===== config.mk =====
export PLATFORM = asap7
export DESIGN_NAME = edp_mpy_seq
export DESIGN_NICKNAME = d
export VERILOG_FILES = /design/src/rtl/edp_mpy_seq.sv
export SDC_FILE = /design/constraint.sdc
export NUM_CORES = 1
export LEC_CHECK = 0
export BUFFER_PORTS_ARGS = -buffer_cell BUFx2_ASAP7_75t_R
export CAP_MARGIN = 25
export CORE_MARGIN = 1
export CORE_UTILIZATION = 47
export CORNER = BC
export DETAILED_ROUTE_END_ITERATION = 6
export PLACE_DENSITY = 0.84
export RECOVER_POWER = 50
export SLEW_MARGIN = 0
export SYNTH_ARGS = -nofsm -noshare
export SYNTH_HDL_FRONTEND = slang
export SYNTH_SLANG_ARGS = --single-unit
export TNS_END_PERCENT = 10

===== constraint.sdc =====
# times in ps, capacitances in fF
create_clock -name i_clk -period 180 [get_ports i_clk]
set_input_delay 9 -clock i_clk [delete_from_list [all_inputs] [get_ports i_clk]]
set_output_delay 9 -clock i_clk [all_outputs]
set_load 5 [all_outputs]

===== src/rtl/edp_mpy_seq.sv =====
// Radix-2 shift-and-add multiply microsequencer driving EDP AD/AR/ARX/BR/MQ controls.
// Optional signed correction step compiled in with `define EDP_MPY_SIGNED_EN.
module edp_mpy_seq #(
    parameter int unsigned STEPS    = 36,
    parameter int unsigned CNTW     = 6,
    parameter logic [3:0]  AD_A     = 4'd0,
    parameter logic [3:0]  AD_APB   = 4'd6,
    parameter logic [3:0]  AD_AMB   = 4'd9,
    parameter logic [2:0]  SEL_ADX2 = 3'd2
) (
    input  logic            i_clk,
    input  logic            i_rst_n,
    input  logic            i_start,
    input  logic            i_abort,
    input  logic            i_signed_mpy,
    input  logic            i_mplier_sign,
    input  logic            i_mq_bit35,
    output logic            o_busy,
    output logic            o_done,
    output logic [CNTW-1:0] o_step_count,
    output logic [3:0]      o_ad_sel,
    output logic [1:0]      o_ada_sel,
    output logic [1:0]      o_adb_sel,
    output logic            o_ad_bool,
    output logic            o_ad_long,
    output logic [2:0]      o_arl_sel,
    output logic [2:0]      o_arr_sel,
    output logic [2:0]      o_arxl_sel,
    output logic [2:0]      o_arxr_sel,
    output logic            o_ar00to08_load,
    output logic            o_ar09to17_load,
    output logic            o_arr_load,
    output logic            o_arx_load,
    output logic            o_br_load,
    output logic            o_ar00to11_clr,
    output logic            o_ar12to17_clr,
    output logic            o_arr_clr,
    output logic [1:0]      o_mq_sel
);

    typedef enum logic [2:0] {StIdle, StInit, StStep, StFix, StDone} state_e;

    state_e          r_state;
    logic [CNTW-1:0] r_cnt;
    logic            r_busy;
    logic            r_done;
    logic [3:0]      r_ad_sel;
    logic            r_ad_long;
    logic [2:0]      r_sel;
    logic            r_ar_load;
    logic            r_arx_load;
    logic            r_br_load;
    logic            r_clr;
    logic [1:0]      r_mq_sel;

`ifdef EDP_MPY_SIGNED_EN
    logic            r_sign;
`else
    logic            w_unused_sign;
    assign w_unused_sign = ^{i_signed_mpy, i_mplier_sign};
`endif

    // Output registers hold the controls for the state being entered.
    always_ff @(posedge i_clk or negedge i_rst_n) begin
        if (!i_rst_n) begin
            r_state    <= StIdle;
            r_cnt      <= '0;
            r_busy     <= 1'b0;
            r_done     <= 1'b0;
            r_ad_sel   <= 4'd0;
            r_ad_long  <= 1'b0;
            r_sel      <= 3'd0;
            r_ar_load  <= 1'b0;
            r_arx_load <= 1'b0;
            r_br_load  <= 1'b0;
            r_clr      <= 1'b0;
            r_mq_sel   <= 2'd0;
`ifdef EDP_MPY_SIGNED_EN
            r_sign     <= 1'b0;
`endif
        end else begin
            r_busy     <= 1'b0;
            r_done     <= 1'b0;
            r_ad_sel   <= 4'd0;
            r_ad_long  <= 1'b0;
            r_sel      <= 3'd0;
            r_ar_load  <= 1'b0;
            r_arx_load <= 1'b0;
            r_br_load  <= 1'b0;
            r_clr      <= 1'b0;
            r_mq_sel   <= 2'd0;
            if (r_state != StIdle && i_abort) begin
                r_state <= StIdle;
                r_cnt   <= '0;
            end else begin
                case (r_state)
                    StIdle: begin
                        if (i_start && !i_abort) begin
                            r_state   <= StInit;
                            r_busy    <= 1'b1;
                            r_br_load <= 1'b1;
                            r_clr     <= 1'b1;
                            r_mq_sel  <= 2'd1;
                        end
                    end
                    StInit: begin
                        r_state    <= StStep;
                        r_cnt      <= CNTW'(STEPS);
`ifdef EDP_MPY_SIGNED_EN
                        r_sign     <= i_mplier_sign;
`endif
                        r_busy     <= 1'b1;
                        r_ad_sel   <= AD_A;
                        r_ad_long  <= 1'b1;
                        r_sel      <= SEL_ADX2;
                        r_ar_load  <= 1'b1;
                        r_arx_load <= 1'b1;
                        r_mq_sel   <= 2'd2;
                    end
                    StStep: begin
                        r_cnt <= r_cnt - CNTW'(1);
                        if (r_cnt == CNTW'(1)) begin
`ifdef EDP_MPY_SIGNED_EN
                            r_state <= StFix;
                            r_busy  <= 1'b1;
                            if (i_signed_mpy && r_sign) begin
                                r_ad_sel  <= AD_AMB;
                                r_ar_load <= 1'b1;
                            end
`else
                            r_state <= StDone;
                            r_done  <= 1'b1;
`endif
                        end else begin
                            r_busy     <= 1'b1;
                            r_ad_sel   <= AD_A;
                            r_ad_long  <= 1'b1;
                            r_sel      <= SEL_ADX2;
                            r_ar_load  <= 1'b1;
                            r_arx_load <= 1'b1;
                            r_mq_sel   <= 2'd2;
                        end
                    end
`ifdef EDP_MPY_SIGNED_EN
                    StFix: begin
                        r_state <= StDone;
                        r_done  <= 1'b1;
                    end
`endif
                    StDone:  r_state <= StIdle;
                    default: r_state <= StIdle;
                endcase
            end
        end
    end

    // Add/no-add decision follows the live multiplier LSB within the step cycle.
    assign o_ad_sel        = (r_state == StStep && i_mq_bit35) ? AD_APB : r_ad_sel;
    assign o_busy          = r_busy;
    assign o_done          = r_done;
    assign o_step_count    = r_cnt;
    assign o_ada_sel       = 2'd0;
    assign o_adb_sel       = 2'd0;
    assign o_ad_bool       = 1'b0;
    assign o_ad_long       = r_ad_long;
    assign o_arl_sel       = r_sel;
    assign o_arr_sel       = r_sel;
    assign o_arxl_sel      = r_sel;
    assign o_arxr_sel      = r_sel;
    assign o_ar00to08_load = r_ar_load;
    assign o_ar09to17_load = r_ar_load;
    assign o_arr_load      = r_ar_load;
    assign o_arx_load      = r_arx_load;
    assign o_br_load       = r_br_load;
    assign o_ar00to11_clr  = r_clr;
    assign o_ar12to17_clr  = r_clr;
    assign o_arr_clr       = r_clr;
    assign o_mq_sel        = r_mq_sel;

endmodule


# After elaboration in Yosys (flattened, before gate mapping)
# Cells that the tools add are included.
# word_totals
register_bits	18
latchBits	0
ram_bits	0
rom_bits	0
output_inout_bits	40
word_cells	47
mem_count	0
# classes
add_sub_neg	1
n_mul	0
div_mod_pow	0
n_lt_le_gt_ge	0
n_eq_ne	5
n_shift	0
mux	25
bitwise	0
reduce_logical	8
# op_table
operator	count
3-bit 2-to-1 mux	4
6-bit one-hot mux with 2 select lines	1
1-bit 2-to-1 mux	10
3-bit one-hot mux with 3 select lines	1
2-bit 2-to-1 mux	4
6-bit by 1-bit == test with 1-bit output (second input constant)	1
6-bit 2-to-1 mux	1
3-bit inequality test (second input constant)	2
2-bit one-hot mux with 3 select lines	1
3-bit nonzero test	2
6-bit by 1-bit subtractor with 6-bit output (second input constant)	1
2-bit one-hot mux with 2 select lines	1
3-bit by 1-bit == test with 1-bit output (second input constant)	1
3-bit by 2-bit == test with 1-bit output (second input constant)	1
1-bit logical AND	3
3-bit zero test	1
1-bit one-hot mux with 3 select lines	1
1-bit one-hot mux with 2 select lines	1
2-bit AND reduction	1
1-bit zero test	1

# Depth between registers and ports, before layout
# Gate-level depths: netlist of the first run.
# depth
ltp_word	5
depth_mapped	6

# Worst setup path before layout of the first run
# Ideal clock, no wire load.
# synth_timing
path_type	register -> register
from	register r_state[1]
to	register r_cnt[2], in the netlist o_step_count[2]
setup_time_ps	15.7
arrival_ps	129.6
required_time_ps	164.3
slack_ps	34.6
path_stages_with_launch	7
period_less_slack_ps	145.4
cell_sequence	DFFASRHQNx1 BUFx6f OA21x2 OA22x2 BUFx6f OA21x2 OAI22x1
# synth_between
elab_chain_cells	3
word_cells_on_any_way	7
cone_classes	eq/ne: 2; mux: 2; reduce/logical: 3
# synth_lines
element	line	source
start: declaration	43	state_e r_state;
start signal: assignment	66	r_state <= StIdle;
start signal: assignment	93	r_state <= StIdle;
start signal: assignment	99	r_state <= StInit;
3-bit by 2-bit == test with 1-bit output (tied with other cells)	96	case (r_state)
6-bit one-hot mux with 2 select lines or 1-bit logical AND (tied branches)	96, 92	
6-bit 2-to-1 mux or 3-bit nonzero test (tied branches)	--	
end signal: assignment	108	r_cnt <= CNTW'(STEPS);
end signal: assignment	121	r_cnt <= r_cnt - CNTW'(1);
end: declaration	44	logic [CNTW-1:0] r_cnt;
# Parallel ways exist; a longest one is shown, timed or not.
# A chain may end at the register's enable or synchronous reset.

# Final worst setup path of the first run
# layout_timing
from	register r_state[0]
to	output o_ad_sel[1]
# layout_between
elab_chain_cells	3
# layout_lines
element	line	source
3-bit by 2-bit == test with 1-bit output	158	assign o_ad_sel = (r_state == StStep && i_mq_bit35) ? AD_APB : r_ad_sel;
1-bit logical AND	158	
3-bit 2-to-1 mux	158	
end: declaration	21	output logic [3:0] o_ad_sel,
# No other way between the ends.

==> results.md, run 1 <==
* Run status: finished clean
* WL final at 216 µm
* Distinct cell type count after synthesis at 23
* Worst Max-Slew Pin Slew at 47.2 ps
* Drt wl/cell at between 1 and 1.5 µm
* Drt via density at between 5 and 6
* Hold Crit Class: input pin to flop
* Die area at 51.5 µm²
* Drt first pass iters at 3
* Cell count after synthesis at around 100
* Largest net degree at the start of global routing at 14
* DRT iter0 DRCs at 11
* Clock Latency Late Sink at 31 ps
* Die Wd at slightly above 7 µm
* Synth top cells by count: 29 x BUFx2, 14 x INVx1, 13 x DFFASRHQNx1
* Final hold violations at 0
* Worst Setup Path Type: flop to primary output
* Initial core utilization at 50.5%
* Skew final at approximately 1.9 ps
* Pre-CTS setup slack at 23.9 ps
* Setup Viol. Count Final at 0
* Via count at 858
* CTS-repair resized insts at 0
* Final slew viol count at 0
* Number of synthesized register bits at 13
* CTS tree: built
* Leak at 6.95 nW
* Hpwl dp at 182 µm
* # clock sinks at 13
* VDD IR max at roughly 11000 µV
* Relative slew slack at 85.2%
* Crit path DAT at 160 ps
* Seq/Total Area, Yosys at roughly 39%
* Gr ovfl total at 0
* CTS Buffer Depth at 2
* YS warnings at 1
* Max Cap Violations at 0
* RSZ-0062 raised after global routing: false
* Setup TNS Final at 0 ps
* Area Overhead vs Synth at 19.3%
* Crit path required time at 171 ps
* PwrDens at 29200 nW/µm²
* CTS Buf Count at 3
* Worst-path fanout max at 6
* CP endpoint kind: primary output
* Synth top area cells: DFFASRHQNx1 39%, BUFx2 17%, AND2x2 4.9%, AND4x1 4.9%, INVx1 4.9%
* Row count at 18
* # port buffers at 29
* Die Height at just over 7 µm
* CP startpoint kind: flop
* Post-synth top area cell: DFFASRHQNx1
* Share of layout cells above drive strength 1 at 41.5%
* Wl on M2 at just under 70 µm
* First-pass GRT wire length at 360 µm
* M4 wire len at ~34 µm
* Period minus WS final at between 150 and 200 ps
* F_max at 5910 MHz
* Antenna diode count at 0
* CTS clk-pin slew, worst paths at approximately 17 ps
* Hold slack final at 0.901 ps
* Most frequent cell after synthesis: BUFx2
* Wire length on M3 at 98 µm
* Nets@finish at 143
* Root Driver: BUFx2
* Final RePlAce weighted congestion at 0.482
* Share of Yosys cell area claimed by the top area cell type at approximately two fifths
* Vias in the first global route at 837
* Final ANT Viol Nets at 0
* Core area at 24.9 µm²
* Post-Syn Area at 12.6 µm²
* CTS H-tree lvls at 1
* Final worst setup slack at 10.8 ps
* Post-synthesis async set-or-reset flop share at 100%
* Synth Flop Type: DFFASRHQNx1
* Syn Area/Cell at 0.122 µm²
* Crit share post-route at 94.0%
* Residual DRC at 0
* Boundary pin count at 47
* Gr usage total at 5.57%
cell families after synthesis:
group,after synthesis,share of synthesized area (%)
AOI/OAI and AO/OA,15,14.6
other,2,0.694
xor gates and xnor gates,2,2.66
buffers and inverters,48,26.0
and+or+nand+nor,23,16.9
DFF,13,39.1
what timing repair did:
| action | 4_1_cts | 5_1_grt |
|---|---|---|
| setup buffers | 0 | 0 |
| hold endpoints to repair | 15 | 0 |
| hold buffers | 3 | 0 |
layer usage:
metal	part of all wire (%)	up-vias	GRT usage [%]
M6	0	0	0
M3	45	62	10.7
M5	6.9	0	3.43
M4	16	21	3.03
M2	31	443	10.4
M7	0	-	0
M1	-	332	-
placed cells by master, fill, tap and decap left out, drive strengths merged, types with 3 or more instances in the layout:
| cell type | instances |
|---|---|
| TIEHI | 13 |
| AND2 | 7 |
| AND3 | 3 |
| AND4 | 6 |
| NAND2 | 4 |
| INV | 16 |
| TIELO | 15 |
| BUF | 38 |
| OAI21 | 3 |
| OA21 | 4 |
| DFFASRHQN | 13 |
flip-flops by register name, indices dropped and copies added (netlist names):
name	count
o_step_count	6
r_state	3
o_ar00to11_clr	1
o_busy	1
o_done	1
o_mq_sel	1
through the flow:
stage          total power (W)  util (%)  area [µm²]  std cells
2_1_floorplan         0.000349         -        13.7        129
3_3_place_gp          0.000373      58.2        14.5        164
3_5_place_dp          0.000375      58.2        14.5        164
4_1_cts               0.000441      60.3        15.0        171
5_1_grt               0.000454      60.3        15.0        171
6_report              0.000440      60.3        15.0        171
critical path, cell delays in order, from the launching register on:
cell and delay, ps:
DFFASRHQNx1 60, BUFx3 22, AND4x1 25, BUFx2 21
worst paths after layout:
check	from	end	slack, ps	depth (start not counted)
worst min register to register	o_step_count[5]	o_step_count[5]	46	1
max in group asynchronous	i_rst_n	o_busy	166	3
min in group asynchronous	i_rst_n	r_state[1]	2	3
worst max-delay path	r_state[0]	o_ad_sel[1]	11	3
worst max register to register	r_state[1]	o_step_count[4]	20	4
worst min-delay path	i_abort	o_step_count[2]	0.9	3
power breakdown:
| part | leakage [nW] | internal (W) | switching (W) | total, W |
|---|---|---|---|---|
| combinational | 5.39 | 0.0000966 | 0.000139 | 0.000235 |
| sequential | 1.38 | 0.000109 | 0.0000299 | 0.000139 |
| clock | 0.174 | 0.0000295 | 0.0000358 | 0.0000654 |
| total | 6.95 | 0.000235 | 0.000204 | 0.000440 |
layout make-up:
class | count | area (µm²)
Clock buffer | 4 | 0.292
Sequential cell | 13 | 4.93
Multi-Input combinational cell | 40 | 4.30
Timing Repair Buffer | 34 | 2.51
Inverter | 16 | 0.729
Fill cell | 148 | 9.90
Tap cell | 36 | 1.05
Tie cell | 28 | 1.22
Power figures use the tool's default switching activity.
==> inputs of run 2 (changes only) <==
Settings changed: REMOVE_ABC_BUFFERS set to 1, SKIP_LAST_GASP set to 1.
==> results.md, run 2 (synthesized netlist as in run 1, its figures left out) <==
* Die area at just over 50 µm²
* Setup Viol. Count Final at 0
* WL final at 206 µm
* Leak at 6.91 nW
* Share of layout cells above drive strength 1 at 41.5%
* DRT iter0 DRCs at 9
* Root Driver: BUFx2
* First-pass GRT wire length at 323 µm
* CTS clk-pin slew, worst paths at 18 ps
* PwrDens at 29200 nW/µm²
* Final hold violations at 0
* Via count at 858
* Drt via density at 5.02
* Worst-path fanout max at 6
* Area Overhead vs Synth at 19.2%
* Antenna diode count at 0
* Die Height at 7.18 µm
* Residual DRC at 0
* Worst-path cell chain: BUFx3 > AND4x1 > BUFx2
* Crit path DAT at 157 ps
* Post-CTS Setup Bufs at 0
* Gr ovfl total at 0
* CTS tree: built
* Nets@finish at 143
* Period minus WS final at 166 ps
* CP endpoint kind: primary output
* Hold slack final at 1.29 ps
* Commonest cells after routing, fill and taps aside: 37 x BUFx2, 15 x TIELOx1, 14 x INVx1
* Crit path required time at 171 ps
* Run status: finished clean
* Drt wl/cell at 1.20 µm
* Final RePlAce weighted congestion at 0.505
* Final ANT Viol Nets at 0
* CP Launch Point: r_state[0]
* Crit share post-route at 92.2%
* CTS H-tree lvls at 1
* VDD IR max at roughly 9000 µV
* # port buffers at 29
* Largest net degree at the start of global routing at 14
* Vias in the first global route at 767
* Crit path max-delay cell type: DFFASRHQNx1
* CTS Buf Count at 3
* # fillers at ~130
* Post-route cell area at 15.0 µm²
* # clock sinks at 13
* Area after DPL at 14.5 µm²
* Skew final at 2.56 ps
* Worst Max-Slew Pin Slew at 52.7 ps
* RSZ-0062 raised after global routing: false
* Relative slew slack at 83.5%
* Worst Setup Path Type: flop to primary output
* Drt first pass iters at 2
* Placed cells at 164
* Number of flip-flops in the largest register at 6
* CP startpoint kind: flop
* Boundary pin count at 47
* Core area at 24.9 µm²
* Max stage delay on crit path at 59 ps
* Die Wd at 7.18 µm
* Gr usage total at 5.01%
* F_max at 6020 MHz
* Initial core utilization at 50.5%
* CTS Buffer Depth at 2
* Clock Latency Late Sink at 31 ps
* Max Cap Violations at 0
* Hpwl dp at 176 µm
* RR Startpoint: r_state[1]
* Commonest non-fill, non-tap cell in the layout: BUFx2
* Non-Filler Instances at ~170
* Hold Crit Class: input pin to asynchronous set/reset pin
* Final slew viol count at 0
* Row count at 18
## run 2: cell types whose count changed in the layout (fill, tap and decap cells not counted)
cell,before,now
BUFx3,2,1
BUFx2,36,37
## run 2: metal layers
layer | global-route usage [%] | wire [µm]
M7 | 0 | 0
M6 | 0 | 0
M5 | 2.85 | 11
M4 | 2.79 | 31
M3 | 8.99 | 92
M2 | 10.3 | 70
## run 2: through the flow
stage          total power, W  util [%]  TNS [ps]  setup WS (ps)
2_1_floorplan        0.000322         -     -11.5          -1.15
3_3_place_gp         0.000373      58.2         0           20.2
3_5_place_dp         0.000375      58.2         0           19.1
4_1_cts              0.000440      60.3         0           12.6
5_1_grt              0.000453      60.2         0           9.03
6_report             0.000438      60.2         0           14.0
## run 2: worst paths after layout
kind	to	slack [ps]	cells past startpoint
max in group asynchronous	o_busy	167	3
min in group i_clk	r_state[0]	2	3
setup reg to reg	o_step_count[4]	18	4
hold / removal	o_step_count[4]	1	3
hold reg to reg	o_step_count[5]	45	1
setup / recovery	o_ad_sel[1]	14	3
## run 2: cell type report
type / instances / area, µm² / area share (%)
tie: 28 / 1.22 / 8.16
sequential: 13 / 4.93 / 32.8
tap: 36 / 1.05 / 6.99
inverter: 16 / 0.729 / 4.85
timing repair buffer: 34 / 2.49 / 16.6
clock buffer: 4 / 0.292 / 1.94
multi-input combinational: 40 / 4.30 / 28.6
## run 2: report_power, final
| group | total [W] | internal, W | leakage [nW] | switching [W] |
|---|---|---|---|---|
| logic | 0.000235 | 0.0000963 | 5.35 | 0.000138 |
| clock network | 0.0000641 | 0.0000295 | 0.174 | 0.0000346 |
| registers | 0.000139 | 0.000109 | 1.38 | 0.0000299 |
## run 2: critical path: cells and delay by family (launching register included)
family / cells / cell delay (ps)
flops: 1 / 59
buf+inv: 2 / 43
simple gates: 1 / 24
## run 2: timing repair
item / CTS / global route
resized for setup: 0 / 0
hold buffers: 3 / 0
endpoints found under the hold margin: 15 / 0
==> inputs of run 3 (changes only) <==
Clock period 180 ps to 170 ps, I/O delays scaled along.
==> results.md, run 3 (synthesized netlist as in run 1, its figures left out) <==
* Run status: finished clean
* CTS-repair resized insts at 0
* Drt wl/cell at roughly 1.3 µm
* Drt via density at 5.00
* Share of layout cells above drive strength 1 at 44.0%
* # clock sinks at 13
* Period minus WS final at 161 ps
* Crit share post-route at 94.7%
* Clock Latency Late Sink at 31 ps
* Storage cell area at a little under 5 µm²
* Gr ovfl total at 0
* Post-route cell area at 15.6 µm²
* RSZ-0062 raised after global routing: false
* Max Cap Violations at 0
* DRT iter0 DRCs at 5
* CP startpoint kind: flop
* Post-Route Utilization at 62.5%
* Crit path DAT at roughly 150 ps
* Hold Crit Class: input pin to asynchronous set/reset pin
* First-pass GRT wire length at 358 µm
* CTS tree: built
* Initial core utilization at between 50% and 60%
* WP buf/inv at 2
* CTS H-tree lvls at 1
* Crit path required time at 162 ps
* Worst-path fanout max at 5
* Final hold violations at 0
* Final ANT Viol Nets at 0
* VDD IR max at ~9500 µV
* Die Height at about 7 µm
* Final worst setup slack at 8.95 ps
* Worst Max-Slew Pin Slew at 43.6 ps
* Residual DRC at 0
* Vias in the first global route at 864
* Die area at 51.5 µm²
* Core area at roughly 25 µm²
* Setup Viol. Count Final at 0
* Commonest non-fill, non-tap cell in the layout: BUFx2
* Max stage delay on crit path at 58 ps
* Final RePlAce weighted congestion at 0.515
* Cell family with most CP delay: flip-flops
* Nets@finish at 149
* Final slew viol count at 0
* Hpwl dp at 190 µm
* Boundary pin count at 47
* CTS clk-pin slew, worst paths at 18 ps
* CP endpoint kind: primary output
* # port buffers at 29
* Setup TNS Final at 0 ps
* Root Driver: BUFx2
* F_max at about 6200 MHz
* Row count at 18
* Commonest cells after routing, fill and taps aside: 38 x BUFx2, 15 x TIELOx1, 14 x INVx1
* Worst-path cell chain: INVx2 > AND4x1 > BUFx2
* CTS Buf Count at 3
* Leak at about 7.5 nW
* Multi-input gate area at around 4.3 µm²
* Worst Setup Path Type: flop to primary output
* Relative slew slack at 86.4%
* Antenna diode count at 0
* # fillers at 134
* WL final at 231 µm
* Area Overhead vs Synth at 23.7%
* PwrDens at 31000 nW/µm²
* Area after DPL at about 15 µm²
* Drt first pass iters at 2
* Gr usage total at around 5.5%
* CTS Buffer Depth at 2
* Via count at 885
* Number of flip-flops in the largest register at 6
* Crit path max-delay cell type: DFFASRHQNx1
* Largest net degree at the start of global routing at 14
* Hold slack final at 0.776 ps
* Die Wd at 7.18 µm
* Pre-CTS setup slack at roughly 16 ps
* Skew final at 2.43 ps
[run 3: per-stage QoR]
stage          std cells  power [W]
5_1_grt              177   0.000500
2_1_floorplan         97   0.000341
3_3_place_gp         167   0.000409
3_5_place_dp         167   0.000412
6_report             177   0.000484
4_1_cts              174   0.000481
[run 3: final timing paths]
path                       slack [ps]             from         endpoint  cells past startpoint
max reg2reg                        13       r_state[1]  o_step_count[4]                      4
min reg2reg                        46  o_step_count[5]  o_step_count[5]                      1
min                               0.8          i_rst_n  o_step_count[4]                      3
max                                 9       r_state[1]      o_ad_sel[1]                      3
max in group asynchronous         156          i_rst_n           o_done                      3
min in group i_clk                 13          i_abort  o_step_count[2]                      4
[run 3: layer usage]
metal | up-vias | track usage (%) | routed length [µm]
M1 | 344 | - | -
M2 | 455 | 9.82 | 73
M3 | 71 | 11.8 | 112
M4 | 15 | 2.87 | 32
M5 | 0 | 2.51 | 12
M6 | 0 | 0 | 0
M7 | - | 0 | 0
[run 3: worst min-delay path, cell delays in order]
cell and delay, ps:
BUFx2 10, BUFx2 12, BUFx2 25
[run 3: what timing repair did]
item,in CTS,in global routing
setup endpoints to repair,0,2
setup buffers,0,1
endpoints found under the hold margin,15,2
hold buffers,3,2
[run 3: layout make-up]
type                       instances  share of cell area, %
timing repair buffer              40                   19.6
multi-input combinational         40                   27.6
clock buffer                       4                   1.87
inverter                          16                   4.68
tie                               28                   7.86
tap                               36                   6.74
sequential                        13                   31.6
[run 3: power by group]
group	leakage (nW)	internal, W	switching, W
Sequential	1.38	0.000116	0.0000219
Clock	0.174	0.0000313	0.0000375
Combinational	5.98	0.000115	0.000162
Total	7.54	0.000262	0.000222
